==> config.mk <==
export PLATFORM = ihp-sg13g2
export DESIGN_NAME = if_id_queue
export DESIGN_NICKNAME = d
export VERILOG_FILES = /design/src/rtl/if_pkg.sv /design/src/rtl/ifq_storage.sv /design/src/rtl/if_id_queue.sv
export SDC_FILE = /design/constraint.sdc
export NUM_CORES = 1
export LEC_CHECK = 0
export BUFFER_PORTS_ARGS = -buffer_cell sg13g2_buf_2
export CORE_MARGIN = 30
export CORE_UTILIZATION = 23
export CTS_CLUSTER_SIZE = 6
export DETAILED_ROUTE_END_ITERATION = 8
export PLACE_DENSITY_LB_ADDON = 0.08
export SLEW_MARGIN = 10
export SYNTH_ARGS = -nofsm -noshare
export SYNTH_HDL_FRONTEND = slang
export SYNTH_SLANG_ARGS = --single-unit
==> constraint.sdc <==
create_clock -name clk -period 4.2 [get_ports clk]
set_clock_uncertainty 0.05 [all_clocks]
set_input_delay 0.42 -clock clk [delete_from_list [all_inputs] [get_ports clk]]
set_output_delay 0.42 -clock clk [all_outputs]
set_load 0.03 [all_outputs]
==> src/rtl/if_pkg.sv <==
// Shared types and constants for the IF->ID decoupling queue.
// Latency: n/a (declarations only).
// Backpressure: n/a.
package if_pkg;

  localparam int          XLEN      = 32;
  localparam logic [31:0] NOP_INSTR = 32'h00000013; // ADDI x0,x0,0

  typedef struct packed {
    logic [XLEN-1:0] pc;
    logic [31:0]     instr;
  } ifq_entry_t;

endpackage

==> src/rtl/ifq_storage.sv <==
// Entry array for the IF->ID queue: one synchronous write port, one async read port.
// Latency: write visible on read port after the writing edge; read is combinational.
// Backpressure: none; the owner decides when to write.
module ifq_storage import if_pkg::*; #(
  parameter int DEPTH = 2
) (
  input  logic                     clk,
  input  logic                     we,
  input  logic [$clog2(DEPTH)-1:0] waddr,
  input  ifq_entry_t               wdata,
  input  logic [$clog2(DEPTH)-1:0] raddr,
  output ifq_entry_t               rdata
);

  ifq_entry_t mem_q [DEPTH];

  // Entry contents carry no reset; validity is tracked by the queue count.
  always_ff @(posedge clk) begin
    if (we) mem_q[waddr] <= wdata;
  end

  assign rdata = mem_q[raddr];

endmodule

==> src/rtl/if_id_queue.sv <==
// IF->ID decoupling queue: stores {pc, instr}, presents the head as registered id_* outputs.
// Latency: 1 cycle into an empty queue; otherwise after all older entries dequeue.
// Backpressure: if_ready = (count < DEPTH), independent of id_ready; flush wins over all.
// Optional: define IFQ_MISALIGN_CHECK_EN to add id_misalign (head pc[1:0] != 0 -> NOP).
module if_id_queue #(
  parameter int          XLEN      = if_pkg::XLEN,
  parameter int          DEPTH     = 2,
  parameter logic [31:0] NOP_INSTR = if_pkg::NOP_INSTR
) (
  input  logic                       clk,
  input  logic                       reset,
  input  logic                       if_valid,
  output logic                       if_ready,
  input  logic [XLEN-1:0]            if_pc,
  input  logic [31:0]                if_instr,
  input  logic                       flush,
  input  logic                       id_ready,
  output logic                       id_valid,
  output logic [XLEN-1:0]            id_pc,
  output logic [XLEN-1:0]            id_pc4,
  output logic [31:0]                id_instr,
`ifdef IFQ_MISALIGN_CHECK_EN
  output logic                       id_misalign,
`endif
  output logic [$clog2(DEPTH+1)-1:0] occupancy
);

  import if_pkg::*;

  localparam int             PW      = $clog2(DEPTH);
  localparam int             CW      = $clog2(DEPTH+1);
  localparam logic [CW-1:0]  DEPTH_C = CW'(DEPTH);

  logic [PW-1:0]   rptr_q, rptr_d, wptr_q, wptr_d;
  logic [CW-1:0]   count_q, count_d;
  logic            id_valid_q, id_valid_d;
  logic [XLEN-1:0] id_pc_q, id_pc_d, id_pc4_q, id_pc4_d;
  logic [31:0]     id_instr_q, id_instr_d;
`ifdef IFQ_MISALIGN_CHECK_EN
  logic            id_misalign_q, id_misalign_d;
`endif

  logic       enq, deq, head_is_new;
  ifq_entry_t wr_entry, rd_entry, head;

  assign if_ready = (count_q < DEPTH_C);

  // Handshakes, pointer and count update; flush discards everything in flight.
  always_comb begin
    enq            = if_valid && if_ready;
    deq            = id_valid_q && id_ready;
    wr_entry.pc    = if_pc;
    wr_entry.instr = if_instr;
    rptr_d         = rptr_q;
    wptr_d         = wptr_q;
    count_d        = count_q;
    // The new head is the incoming entry when the queue drains to empty this cycle.
    head_is_new    = enq && (count_q == CW'(deq));
    if (flush) begin
      rptr_d  = '0;
      wptr_d  = '0;
      count_d = '0;
    end else begin
      if (enq) wptr_d = wptr_q + PW'(1);
      if (deq) rptr_d = rptr_q + PW'(1);
      count_d = count_q + CW'(enq) - CW'(deq);
    end
  end

  ifq_storage #(.DEPTH(DEPTH)) u_storage (
    .clk   (clk),
    .we    (enq && !flush),
    .waddr (wptr_q),
    .wdata (wr_entry),
    .raddr (rptr_d),
    .rdata (rd_entry)
  );

  // Next registered head: bypass the write data when the entry lands in an empty slot.
  always_comb begin
    head       = head_is_new ? wr_entry : rd_entry;
    id_valid_d = 1'b0;
    id_pc_d    = id_pc_q;
    id_pc4_d   = id_pc4_q;
    id_instr_d = NOP_INSTR;
`ifdef IFQ_MISALIGN_CHECK_EN
    id_misalign_d = 1'b0;
`endif
    if (count_d != '0) begin
      id_valid_d = 1'b1;
      id_pc_d    = head.pc;
      id_pc4_d   = head.pc + XLEN'(4);
      id_instr_d = head.instr;
`ifdef IFQ_MISALIGN_CHECK_EN
      if (head.pc[1:0] != 2'b00) begin
        id_misalign_d = 1'b1;
        id_instr_d    = NOP_INSTR;
      end
`endif
    end
  end

  // State and output registers.
  always_ff @(posedge clk or posedge reset) begin
    if (reset) begin
      rptr_q     <= '0;
      wptr_q     <= '0;
      count_q    <= '0;
      id_valid_q <= 1'b0;
      id_pc_q    <= '0;
      id_pc4_q   <= XLEN'(4);
      id_instr_q <= NOP_INSTR;
`ifdef IFQ_MISALIGN_CHECK_EN
      id_misalign_q <= 1'b0;
`endif
    end else begin
      rptr_q     <= rptr_d;
      wptr_q     <= wptr_d;
      count_q    <= count_d;
      id_valid_q <= id_valid_d;
      id_pc_q    <= id_pc_d;
      id_pc4_q   <= id_pc4_d;
      id_instr_q <= id_instr_d;
`ifdef IFQ_MISALIGN_CHECK_EN
      id_misalign_q <= id_misalign_d;
`endif
    end
  end

  assign id_valid  = id_valid_q;
  assign id_pc     = id_pc_q;
  assign id_pc4    = id_pc4_q;
  assign id_instr  = id_instr_q;
  assign occupancy = count_q;
`ifdef IFQ_MISALIGN_CHECK_EN
  assign id_misalign = id_misalign_q;
`endif

endmodule

==> impl_metrics.env, run 1 <==
export IMPL_grt_setup_unrepaired="false"
export IMPL_detail_route_wirelength_metal2_um=23510
export IMPL_gr_usage_all_layers=0.05112
export IMPL_swShare=0.2694
export IMPL_longest_clk_path_bufs=3
export IMPL_die_h_um=347.0
export IMPL_post_synth_main_area_contributors="sg13g2_dfrbpq_1, sg13g2_mux2_1, sg13g2_nand2_1"
export IMPL_total_switching_power_mw=2.632
export IMPL_synth_area_um2=18950
export IMPL_drv_fanout=0
export IMPL_finalHoldViolCount=0
export IMPL_power_density_nw_per_um2=411.3
export IMPL_clock_root_buffer="sg13g2_buf_16"
export IMPL_post_cts_setup_buffers=0
export IMPL_fin_setup_tns_ns=0
export IMPL_synth_area_leader_cell="sg13g2_dfrbpq_1"
export IMPL_max_cap_violations=0
export IMPL_max_freq_mhz=365.7
export IMPL_route_final_wire_length_um=47490
export IMPL_wl_metal4_um=500
export IMPL_drc_violation_total_after_the_first_tritonroute_iteration=263
export IMPL_cell_internal_power_mw=7.134
export IMPL_postCtsResizedCells=0
export IMPL_globalRoute_totalOverflow=0
export IMPL_end_kind="flip-flop"
export IMPL_io_pin_count=169
export IMPL_antenna_found_initial=1
export IMPL_max_slew_margin=0.7330
export IMPL_data_arrival_time_of_the_worst_path_ns=2.83
export IMPL_detailroute_via_count=7410
export IMPL_metal3_wire_length_um=23470
export IMPL_skew_pair_late_insertion_delay_ns=0.27
export IMPL_fp_dieArea_um2=120400
export IMPL_worst_slew_pin_slew_ns=0.6695
export IMPL_layout_min_cycle_time_ns=2.735
export IMPL_dpl_worst_slack_ns=1.122
export IMPL_cts_hold_fix_buffers=0
export IMPL_drc=0
export IMPL_final_layout_size_suffix_gt1_frac=0.1756
export IMPL_detailed_place_hpwl_um=37690
export IMPL_power_share_combinational=0.273
export IMPL_finalWorstSetupSlack_ns=1.465
export IMPL_fin_util=0.2924
export IMPL_core_area_um2=81240
export IMPL_synth_cells=897
export IMPL_tritoncts_num_sinks=227
export IMPL_maxSlewViolCount=0
export IMPL_seq_cells_post_synth=227
export IMPL_globalplace_congestion=0.5201
export IMPL_via_count_of_the_first_global_routing_pass=8367
export IMPL_finalSetupViolations=0
export IMPL_register_area_share_after_synthesis=0.5870
export IMPL_worstPathMaxFanout=8
export IMPL_power_share_sequential=0.475
export IMPL_synth_distinct_cells=30
export IMPL_timing_critical_path_required_ns=4.29
export IMPL_antenna_cells_inserted=0
export IMPL_postSynthAreaPerCell_um2=21.12
export IMPL_tritoncts="done"
export IMPL_floorplan_rows=75
export IMPL_power_static_leakage_nw=3723
export IMPL_initial_utilization=0.2332
export IMPL_setup_worst_path_start_class="primary input"
export IMPL_critical_path_class="primary input to flip-flop"
export IMPL_area_share_of_the_leading_cell_type_in_the_synthesized_netlist=0.5870
export IMPL_placement_io_buffers=168
export IMPL_wire_length_of_the_first_global_routing_pass_um=67960
export IMPL_grt_max_degree=9
export IMPL_drtAntennaViolNets=0
export IMPL_htreeDepth=3
export IMPL_ys_warn_count=1
export IMPL_outcome="completed"
export IMPL_final_hold_worst_slack_ns=0.2302
export IMPL_synthesis_to_layout_area_growth_pct=25.37
export IMPL_pwr_share_clk=0.252
export IMPL_die_width_um=347.0
export IMPL_worstHoldPathType="flip-flop to flip-flop"
export IMPL_nNetsFinal=1338
export IMPL_numCtsBuffers=47
export IMPL_clkSlewWorstSetupHoldPaths_ns=0.02
export IMPL_ir_drop_uv=5619
export IMPL_tapcell_inserted=0
export IMPL_wirelength_per_cell_um=37.40
export IMPL_post_drt_via_cell_ratio=5.835
export IMPL_drt_pre_antenna_iters=4
export IMPL_min_period_over_period=0.6511
==> cell type report <==
class / count / area (µm²)
Clock inverter: 1 / 5.443
Multi-Input combinational cell: 565 / 7040
Clock buffer: 49 / 2223
Sequential cell: 227 / 11120
Tie cell: 128 / 929.0
Timing Repair Buffer: 269 / 2261
Inverter: 31 / 174.2
Fill cell: 5427 / 57490
==> cell usage in the layout, fill, tap and decap left out, types with 31 or more instances in the layout <==
| cell type | n |
|---|---|
| sg13g2_nor3_1 | 34 |
| sg13g2_a22oi_1 | 34 |
| sg13g2_inv_1 | 31 |
| sg13g2_buf_1 | 99 |
| sg13g2_nor2_1 | 45 |
| sg13g2_a221oi_1 | 31 |
| sg13g2_buf_2 | 170 |
| sg13g2_tiehi | 128 |
| sg13g2_buf_16 | 49 |
| sg13g2_o21ai_1 | 43 |
| sg13g2_and2_1 | 41 |
| sg13g2_dfrbpq_1 | 227 |
| sg13g2_nand2_1 | 75 |
| sg13g2_mux2_1 | 183 |
==> per-layer routing <==
layer   GRT usage  part of all wire
Metal5          0           0.00025
Metal4  0.0007662             0.011
Metal3    0.09326              0.49
Metal2     0.1119              0.49
==> final timing paths <==
path / start / endpoint / slack (ns) / cells past startpoint
max: id_ready / id_pc4[17] / 1.47 / 15
min: id_pc[24] / id_pc[24] / 0.23 / 2
max reg2reg: id_valid / id_pc4[17] / 1.49 / 14
min reg2reg: id_pc[24] / id_pc[24] / 0.23 / 2
max in group asynchronous: reset / id_pc4[29] / 2.74 / 6
min in group asynchronous: reset / id_instr[6] / 0.44 / 2
==> registers in the layout, indices dropped and copies added (netlist names) <==
name / count
id_pc4: 30
u_storage.mem_q: 128
wptr_q: 1
id_instr: 32
id_pc: 32
rptr_q: 1
id_valid: 1
occupancy: 2
==> cells by family (layout without fill, tap and decap cells) <==
kind of cell	after synthesis	in the layout	synth area share
other cells	1	128	0.0003831
simple gates	232	232	0.1037
xor+xnor	28	28	0.02145
mux	183	183	0.1753
compound gates	122	122	0.07109
buf+inv	104	350	0.04109
flops	227	227	0.5870
==> power by group through the flow <==
stage	registers [mW]	clock network (mW)	logic, mW
floorplan	4.93	0	1.50
global placement	4.68	0	2.75
detailed placement	4.67	0	2.73
CTS	4.66	2.50	2.75
global route	4.73	2.59	2.96
finish	4.64	2.46	2.67
==> stage by stage <==
stage | instance area [µm²] | power, mW | instances
final | 23750 | 9.770 | 1270
after global routing | 23750 | 10.27 | 1270
after CTS | 23750 | 9.909 | 1270
after detailed placement | 21520 | 7.410 | 1220
after global placement | 21520 | 7.436 | 1220
after floorplan | 19870 | 6.425 | 1024
==> worst max-delay path, cell delays in order <==
cell            delay (ns)
sg13g2_buf_2          0.05
sg13g2_and2_1         0.16
sg13g2_xnor2_1        0.19
sg13g2_buf_1          0.24
sg13g2_or2_1          0.12
sg13g2_a21oi_1        0.08
sg13g2_nor2_1         0.24
sg13g2_buf_1          0.26
sg13g2_buf_1          0.25
sg13g2_buf_1          0.22
sg13g2_buf_1          0.16
sg13g2_buf_1          0.16
sg13g2_buf_1          0.15
sg13g2_nand2_1        0.08
sg13g2_o21ai_1        0.04
==> synthesized netlist by cell type (all sizes together) <==
master  count
mux2      183
nor2b       1
buf        73
o21ai      43
a21o        3
xor2       14
a22oi      34
xnor2      14
tiehi       1
and2       41
or2         2
dfrbpq    227
a221oi     31
a21oi      11
inv        31
nand4      13
nor3       35
nand2      75
nor2       45
or4         3
nand2b      5
nor4        3
nand3       8
nand3b      1
Note: power is estimated with default switching activity, not from simulation.
==> run 2, diff against run 1 <==
==> constraint.sdc (replaced) <==
create_clock -name clk -period 2.5 [get_ports clk]
set_clock_uncertainty 0.05 [all_clocks]
set_input_delay 0.25 -clock clk [delete_from_list [all_inputs] [get_ports clk]]
set_output_delay 0.25 -clock clk [all_outputs]
set_load 0.03 [all_outputs]
==> run 2 against run 1 <==
  * Core utilization rose by 0.56 points
  * Worst hold slack got worse by 0.11 ns
  * Final cell count rose by 3.0%
  * First-iteration DRC count fell by 24%
  * Die area did not move
  * Global-route usage rose by 0.12 points
  * Largest cell class unchanged
  * Clock power rose by 68%
==> impl_metrics.env, run 2 (synthesis results as in run 1) <==
export IMPL_outcome="completed"
export IMPL_numCtsBuffers=47
export IMPL_clock_root_buffer="sg13g2_buf_16"
export IMPL_crit_path_max_incr_delay_ns=0.27
export IMPL_finalHoldViolCount=0
export IMPL_tritoncts="done"
export IMPL_nNetsFinal=1376
export IMPL_ir_drop_uv=4415
export IMPL_ff_latch_area_um2=11120
export IMPL_io_pin_count=169
export IMPL_data_arrival_time_of_the_worst_path_ns=2.37
export IMPL_max_freq_mhz=441.4
export IMPL_worstPathMaxFanout=7
export IMPL_postLayoutCellArea_um2=24210
export IMPL_wire_length_of_the_first_global_routing_pass_um=69510
export IMPL_fillerInstances=5415
export IMPL_maxSlewViolCount=0
export IMPL_detail_route_wirelength_metal2_um=24500
export IMPL_max_used_layer="Metal4"
export IMPL_critical_path_slowest_cell="sg13g2_mux2_1"
export IMPL_antenna_cells_inserted=0
export IMPL_wl_metal4_um=221
export IMPL_fin_setup_tns_ns=0
export IMPL_critical_path_class="flip-flop to flip-flop"
export IMPL_min_period_over_period=0.9062
export IMPL_wirelength_per_cell_um=37.04
export IMPL_skew_pair_late_insertion_delay_ns=0.27
export IMPL_clkSlewWorstSetupHoldPaths_ns=0.02
export IMPL_metal3_wire_length_um=23730
export IMPL_timing_rr_start="id_valid"
export IMPL_core_area_um2=81240
export IMPL_largest_register_ffs=128
export IMPL_detailroute_via_count=7509
export IMPL_worstHoldPathType="primary input to flip-flop"
export IMPL_die_width_um=347.0
export IMPL_layout_min_cycle_time_ns=2.265
export IMPL_globalplace_congestion=0.5180
export IMPL_cts_hold_fix_buffers=0
export IMPL_drc_violation_total_after_the_first_tritonroute_iteration=200
export IMPL_drv_fanout=0
export IMPL_reg2regPathDepth=14
export IMPL_power_density_nw_per_um2=686.4
export IMPL_finalSetupViolations=0
export IMPL_fin_util=0.2980
export IMPL_tritoncts_num_sinks=227
export IMPL_timing_critical_path_required_ns=2.60
export IMPL_post_drt_via_cell_ratio=5.741
export IMPL_setup_worst_path_start_class="flip-flop"
export IMPL_drc=0
export IMPL_htreeDepth=3
export IMPL_multi_input_area_um2=7040
export IMPL_antenna_found_initial=0
export IMPL_globalRoute_totalOverflow=0
export IMPL_longest_clk_path_bufs=3
export IMPL_max_flop_register="u_storage.mem_q"
export IMPL_end_kind="flip-flop"
export IMPL_die_h_um=347.0
export IMPL_route_final_wire_length_um=48450
export IMPL_grt_max_degree=9
export IMPL_dpl_worst_slack_ns=0.009106
export IMPL_holdPathEnd="u_storage.mem_q[0][59]"
export IMPL_detailed_place_hpwl_um=38180
export IMPL_drt_pre_antenna_iters=4
export IMPL_synthesis_to_layout_area_growth_pct=27.77
export IMPL_detailed_place_area_um2=21970
export IMPL_final_layout_size_suffix_gt1_frac=0.1919
export IMPL_placement_io_buffers=168
export IMPL_critical_path_cell_chain="and2_1 -> mux2_1 -> inv_4 -> buf_2 -> a22oi_1 -> a22oi_1 -> nand4_1 -> buf_1 -> nor3_2 -> buf_2 -> nand4_1 -> buf_4 -> mux2_1 -> a21o_1"
export IMPL_fp_dieArea_um2=120400
export IMPL_drtAntennaViolNets=0
export IMPL_layout_cells_most_common_list="sg13g2_dfrbpq_1, sg13g2_buf_2, sg13g2_mux2_1"
export IMPL_critical_path_reg2reg_endpoint="id_pc4[30]"
export IMPL_power_static_leakage_nw=3703
export IMPL_slack_of_the_worst_reg_to_reg_path_ns=0.23
export IMPL_initial_utilization=0.2332
export IMPL_floorplan_rows=75
export IMPL_tapcell_inserted=0
export IMPL_holdCritStartpoint="if_pc[27]"
export IMPL_max_slew_margin=0.8479
export IMPL_gr_usage_all_layers=0.05230
export IMPL_via_count_of_the_first_global_routing_pass=8483
export IMPL_layout_cells_most_common="sg13g2_dfrbpq_1"
export IMPL_worst_slew_pin_slew_ns=0.3813
export IMPL_max_cap_violations=0
export IMPL_pnr_total_power_mw=16.62
export IMPL_grt_setup_unrepaired="false"
export IMPL_finalWorstSetupSlack_ns=0.2345
export IMPL_hold_path_cell_cnt=3
## run 2: report_power, final
part,switching (mW),internal (mW),total [mW]
clock network,1.28,2.85,4.13
logic,2.62,2.09,4.71
registers,0.553,7.23,7.78
## run 2: stage by stage
| stage | hold WS (ns) | std cells |
|---|---|---|
| final | 0.1189 | 1308 |
| after detailed placement | 0.2250 | 1257 |
| after floorplan | 0.2312 | 1024 |
| after CTS | 0.07565 | 1307 |
| after global placement | 0.2256 | 1257 |
| after global routing | 0.08604 | 1308 |
## run 2: per-layer routing
| layer | track usage | up-vias |
|---|---|---|
| Metal5 | 0 | - |
| Metal4 | 0.0002786 | 0 |
| Metal3 | 0.09365 | 32 |
| Metal2 | 0.1172 | 3448 |
| Metal1 | - | 4029 |
## run 2: worst max-delay path: cells and delay by family, from the launching register on
| kind | cells | cell delay, ns |
|---|---|---|
| buffers and inverters | 5 | 0.62 |
| and+or+nand+nor | 4 | 0.60 |
| muxes | 2 | 0.39 |
| AOI/OAI and AO/OA | 3 | 0.30 |
| DFF | 1 | 0.18 |
## run 2: worst max path at each step
stage / endpoint / from
after floorplan: id_instr[0] / reset
after global placement: id_pc4[30] / id_ready
final: id_pc4[30] / id_valid
after detailed placement: id_pc4[30] / id_ready
after CTS: id_pc4[30] / id_valid
after global routing: id_pc4[30] / id_valid
## run 2: cell type report
type | instances | area share
clock buffer | 49 | 0.09182
multi-input combinational | 565 | 0.2908
sequential | 227 | 0.4594
clock inverter | 1 | 0.0002249
inverter | 31 | 0.007195
tie | 128 | 0.03838
timing repair buffer | 307 | 0.1122
## run 2: repair_timing
item,CTS,global route
setup endpoints to repair,0,1
setup buffers,0,1
resized for setup,0,0
==> run 3, diff against run 2 <==
--- a/config.mk
+++ b/config.mk
@@ -8,10 +8,10 @@
 export BUFFER_PORTS_ARGS = -buffer_cell sg13g2_buf_2
 export CORE_MARGIN = 30
 export CORE_UTILIZATION = 23
-export CTS_CLUSTER_SIZE = 6
 export DETAILED_ROUTE_END_ITERATION = 8
 export PLACE_DENSITY_LB_ADDON = 0.08
 export SLEW_MARGIN = 10
 export SYNTH_ARGS = -nofsm -noshare
 export SYNTH_HDL_FRONTEND = slang
+export SYNTH_HIERARCHICAL = 1
 export SYNTH_SLANG_ARGS = --single-unit
==> run 3 against run 2 <==
  * Design area shrank 0.93%
  * Final cell count shrank 4.4%
  * Critical path depth decreased by 1
  * Sequential share of layout area is 0.43 points higher
  * Global-route usage fell by 0.29 points
  * Largest cell class unchanged
  * Highest routed layer unchanged
==> impl_metrics.env, run 3 <==
export IMPL_outcome="completed"
export IMPL_ys_warn_count=4
export IMPL_largest_register_ffs=128
export IMPL_pwr_share_clk=0.270
export IMPL_critical_path_endpoint="id_pc4[24]"
export IMPL_antenna_cells_inserted=0
export IMPL_antenna_found_initial=0
export IMPL_power_static_leakage_nw=3972
export IMPL_clkSlewWorstSetupHoldPaths_ns=0.03
export IMPL_timing_rr_start="id_valid"
export IMPL_drtAntennaViolNets=0
export IMPL_detailroute_via_count=7182
export IMPL_drv_fanout=0
export IMPL_finalHoldViolCount=0
export IMPL_tritoncts_num_sinks=227
export IMPL_tritoncts="done"
export IMPL_drc=0
export IMPL_worst_slew_pin_slew_ns=0.3245
export IMPL_synth_mux_area_frac=0.2386
export IMPL_longest_clk_path_bufs=3
export IMPL_power_density_nw_per_um2=567.2
export IMPL_end_kind="flip-flop"
export IMPL_initial_utilization=0.2325
export IMPL_yosys_area_share_simple=0.07861
export IMPL_slack_of_the_worst_reg_to_reg_path_ns=0.21
export IMPL_busiest_layer="Metal3"
export IMPL_route_final_wire_length_um=47640
export IMPL_post_synth_main_area_contributors="sg13g2_dfrbpq_1, sg13g2_mux2_1, sg13g2_nand2_1"
export IMPL_synthesis_to_layout_area_growth_pct=20.82
export IMPL_power_share_sequential=0.518
export IMPL_worstHoldPathType="primary input to flip-flop"
export IMPL_synth_distinct_cells=36
export IMPL_synth_area_um2=19850
export IMPL_synth_cells_most_frequent="sg13g2_mux2_1, sg13g2_dfrbpq_1, sg13g2_nand2_1"
export IMPL_grt_max_degree=9
export IMPL_reg2regPathDepth=13
export IMPL_post_drt_via_cell_ratio=5.741
export IMPL_swShare=0.2341
export IMPL_critical_path_slowest_cell="sg13g2_dfrbpq_1"
export IMPL_tapcell_inserted=0
export IMPL_via_count_of_the_first_global_routing_pass=8328
export IMPL_clock_root_buffer="sg13g2_buf_16"
export IMPL_numCtsBuffers=38
export IMPL_wirelength_per_cell_um=38.08
export IMPL_postCtsResizedCells=0
export IMPL_io_pin_count=169
export IMPL_combinational_family_with_the_most_area_after_synthesis="multiplexers"
export IMPL_max_slew_margin=0.8706
export IMPL_register_area_share_after_synthesis=0.5602
export IMPL_max_cap_violations=0
export IMPL_critical_path_class="flip-flop to flip-flop"
export IMPL_synth_cells=863
export IMPL_critical_path_reg2reg_endpoint="id_pc4[24]"
export IMPL_floorplan_rows=77
export IMPL_die_width_um=353.8
export IMPL_globalRoute_totalOverflow=0
export IMPL_layout_cells_most_common="sg13g2_mux2_1"
export IMPL_timing_critical_path_mode_cell="sg13g2_nand4_1"
export IMPL_crit_path_max_incr_delay_ns=0.22
export IMPL_postSynthAreaPerCell_um2=23.00
export IMPL_skew_pair_late_insertion_delay_ns=0.26
export IMPL_area_share_of_the_leading_cell_type_in_the_synthesized_netlist=0.5602
export IMPL_placement_io_buffers=168
export IMPL_gr_usage_all_layers=0.04942
export IMPL_detailed_place_hpwl_um=37360
export IMPL_seq_cells_post_synth=227
export IMPL_final_hold_worst_slack_ns=0.1276
export IMPL_globalRoutemetal2Util=0.09377
export IMPL_finalSetupViolations=0
export IMPL_cell_internal_power_mw=10.41
export IMPL_post_synth_top_count_cell="sg13g2_mux2_1"
export IMPL_synthFlopType="sg13g2_dfrbpq_1"
export IMPL_max_freq_mhz=437.6
export IMPL_synth_compound_area_share=0.04259
export IMPL_worstPathMaxFanout=8
export IMPL_startpoint_of_the_worst_setup_timing_path="id_valid"
export IMPL_cts_hold_fix_buffers=0
export IMPL_wire_length_of_the_first_global_routing_pass_um=68280
export IMPL_fp_dieArea_um2=125200
export IMPL_power_share_combinational=0.212
export IMPL_die_h_um=353.8
export IMPL_metal4_usage=0
export IMPL_maxSlewViolCount=0
export IMPL_htreeDepth=3
export IMPL_synth_area_leader_cell="sg13g2_dfrbpq_1"
export IMPL_data_arrival_time_of_the_worst_path_ns=2.38
export IMPL_drc_violation_total_after_the_first_tritonroute_iteration=189
export IMPL_max_flop_register="u_storage/mem_q"
export IMPL_core_area_um2=85360
export IMPL_final_layout_size_suffix_gt1_frac=0.1982
export IMPL_layout_min_cycle_time_ns=2.285
export IMPL_grt_metal3_usage=0.1023
export IMPL_min_period_over_period=0.9141
export IMPL_grt_setup_unrepaired="false"
export IMPL_yosys_area_share_xor_xnor=0.02340
export IMPL_globalplace_congestion=0.5330
export IMPL_drt_pre_antenna_iters=4
export IMPL_nNetsFinal=1318
export IMPL_layout_cells_most_common_list="sg13g2_mux2_1, sg13g2_dfrbpq_1, sg13g2_buf_2"
export IMPL_total_switching_power_mw=3.185
export IMPL_ir_drop_uv=6253
export IMPL_setup_worst_path_start_class="flip-flop"
export IMPL_timing_critical_path_required_ns=2.60
export IMPL_critical_path_cell_chain="nand2_2 -> xor2_1 -> nor2_1 -> buf_4 -> buf_1 -> mux2_1 -> and2_1 -> nand4_1 -> nor2_1 -> a21o_2 -> nand4_1 -> or4_1 -> nand4_1"
export IMPL_fin_setup_tns_ns=0
[run 3: worst max-delay path, delay by kind of cell, from the launching register on]
| kind | cells | cell delay [ns] |
|---|---|---|
| xor+xnor | 1 | 0.11 |
| buf+inv | 2 | 0.33 |
| mux | 1 | 0.18 |
| simple gates | 8 | 1.06 |
| flops | 1 | 0.22 |
| compound gates | 1 | 0.21 |
[run 3: per-stage QoR]
stage,total power [mW],worst slack [ns],std cells,cell area [µm²],utilization
after floorplan,9.037,0.2871,990,20770,-
after global placement,10.08,0.09503,1209,22080,0.2586
after detailed placement,10.06,0.07539,1209,22080,0.2586
after CTS,13.80,0.1822,1251,23980,0.2810
after global routing,14.26,0.01405,1251,23980,0.2810
final,13.60,0.2148,1251,23980,0.2810
[run 3: timing repair]
item | CTS | global route
setup endpoints to repair | 0 | 1
hold endpoints to repair | 0 | 0
setup buffers | 0 | 0
[run 3: area by class of cell]
cell class,instances,area (µm²)
Timing Repair Buffer,277,2373
Inverter,8,48.99
Sequential cell,227,11120
Fill cell,5719,61380
Multi-Input combinational cell,569,7606
Clock buffer,42,1905
Tie cell,128,929.0
[run 3: power by group through the flow]
| stage | logic (mW) | registers [mW] | clock network [mW] |
|---|---|---|---|
| 3_5_place_dp | 2.97 | 7.10 | 0 |
| 4_1_cts | 2.98 | 7.07 | 3.75 |
| 6_report | 2.89 | 7.04 | 3.67 |
| 3_3_place_gp | 2.97 | 7.12 | 0 |
| 5_1_grt | 3.20 | 7.16 | 3.90 |
| 2_1_floorplan | 1.61 | 7.43 | 0 |
[run 3: worst min path at each step]
stage                                      from                    end  depth (start not counted)
after floorplan           u_storage/mem_q[0][0]  u_storage/mem_q[0][0]                          1
after global placement               id_pc4[12]             id_pc4[12]                          2
after detailed placement             id_pc4[12]             id_pc4[12]                          2
after CTS                          if_instr[11]           id_instr[11]                          3
after global routing               if_instr[11]           id_instr[11]                          3
final                              if_instr[11]           id_instr[11]                          3
[run 3: logic make-up after synthesis]
| kind of cell | Yosys count |
|---|---|
| AO/OA/AOI/OAI | 90 |
| XOR/XNOR | 32 |
| buffers and inverters | 66 |
| flip-flops | 227 |
| multiplexers | 260 |
| other | 1 |
| AND/OR/NAND/NOR | 187 |
[run 3: layer usage]
| layer | vias up | wire [µm] |
|---|---|---|
| Metal1 | 3851 | - |
| Metal2 | 3317 | 20560 |
| Metal3 | 14 | 26960 |
| Metal4 | 0 | 120 |
| Metal5 | - | 0 |
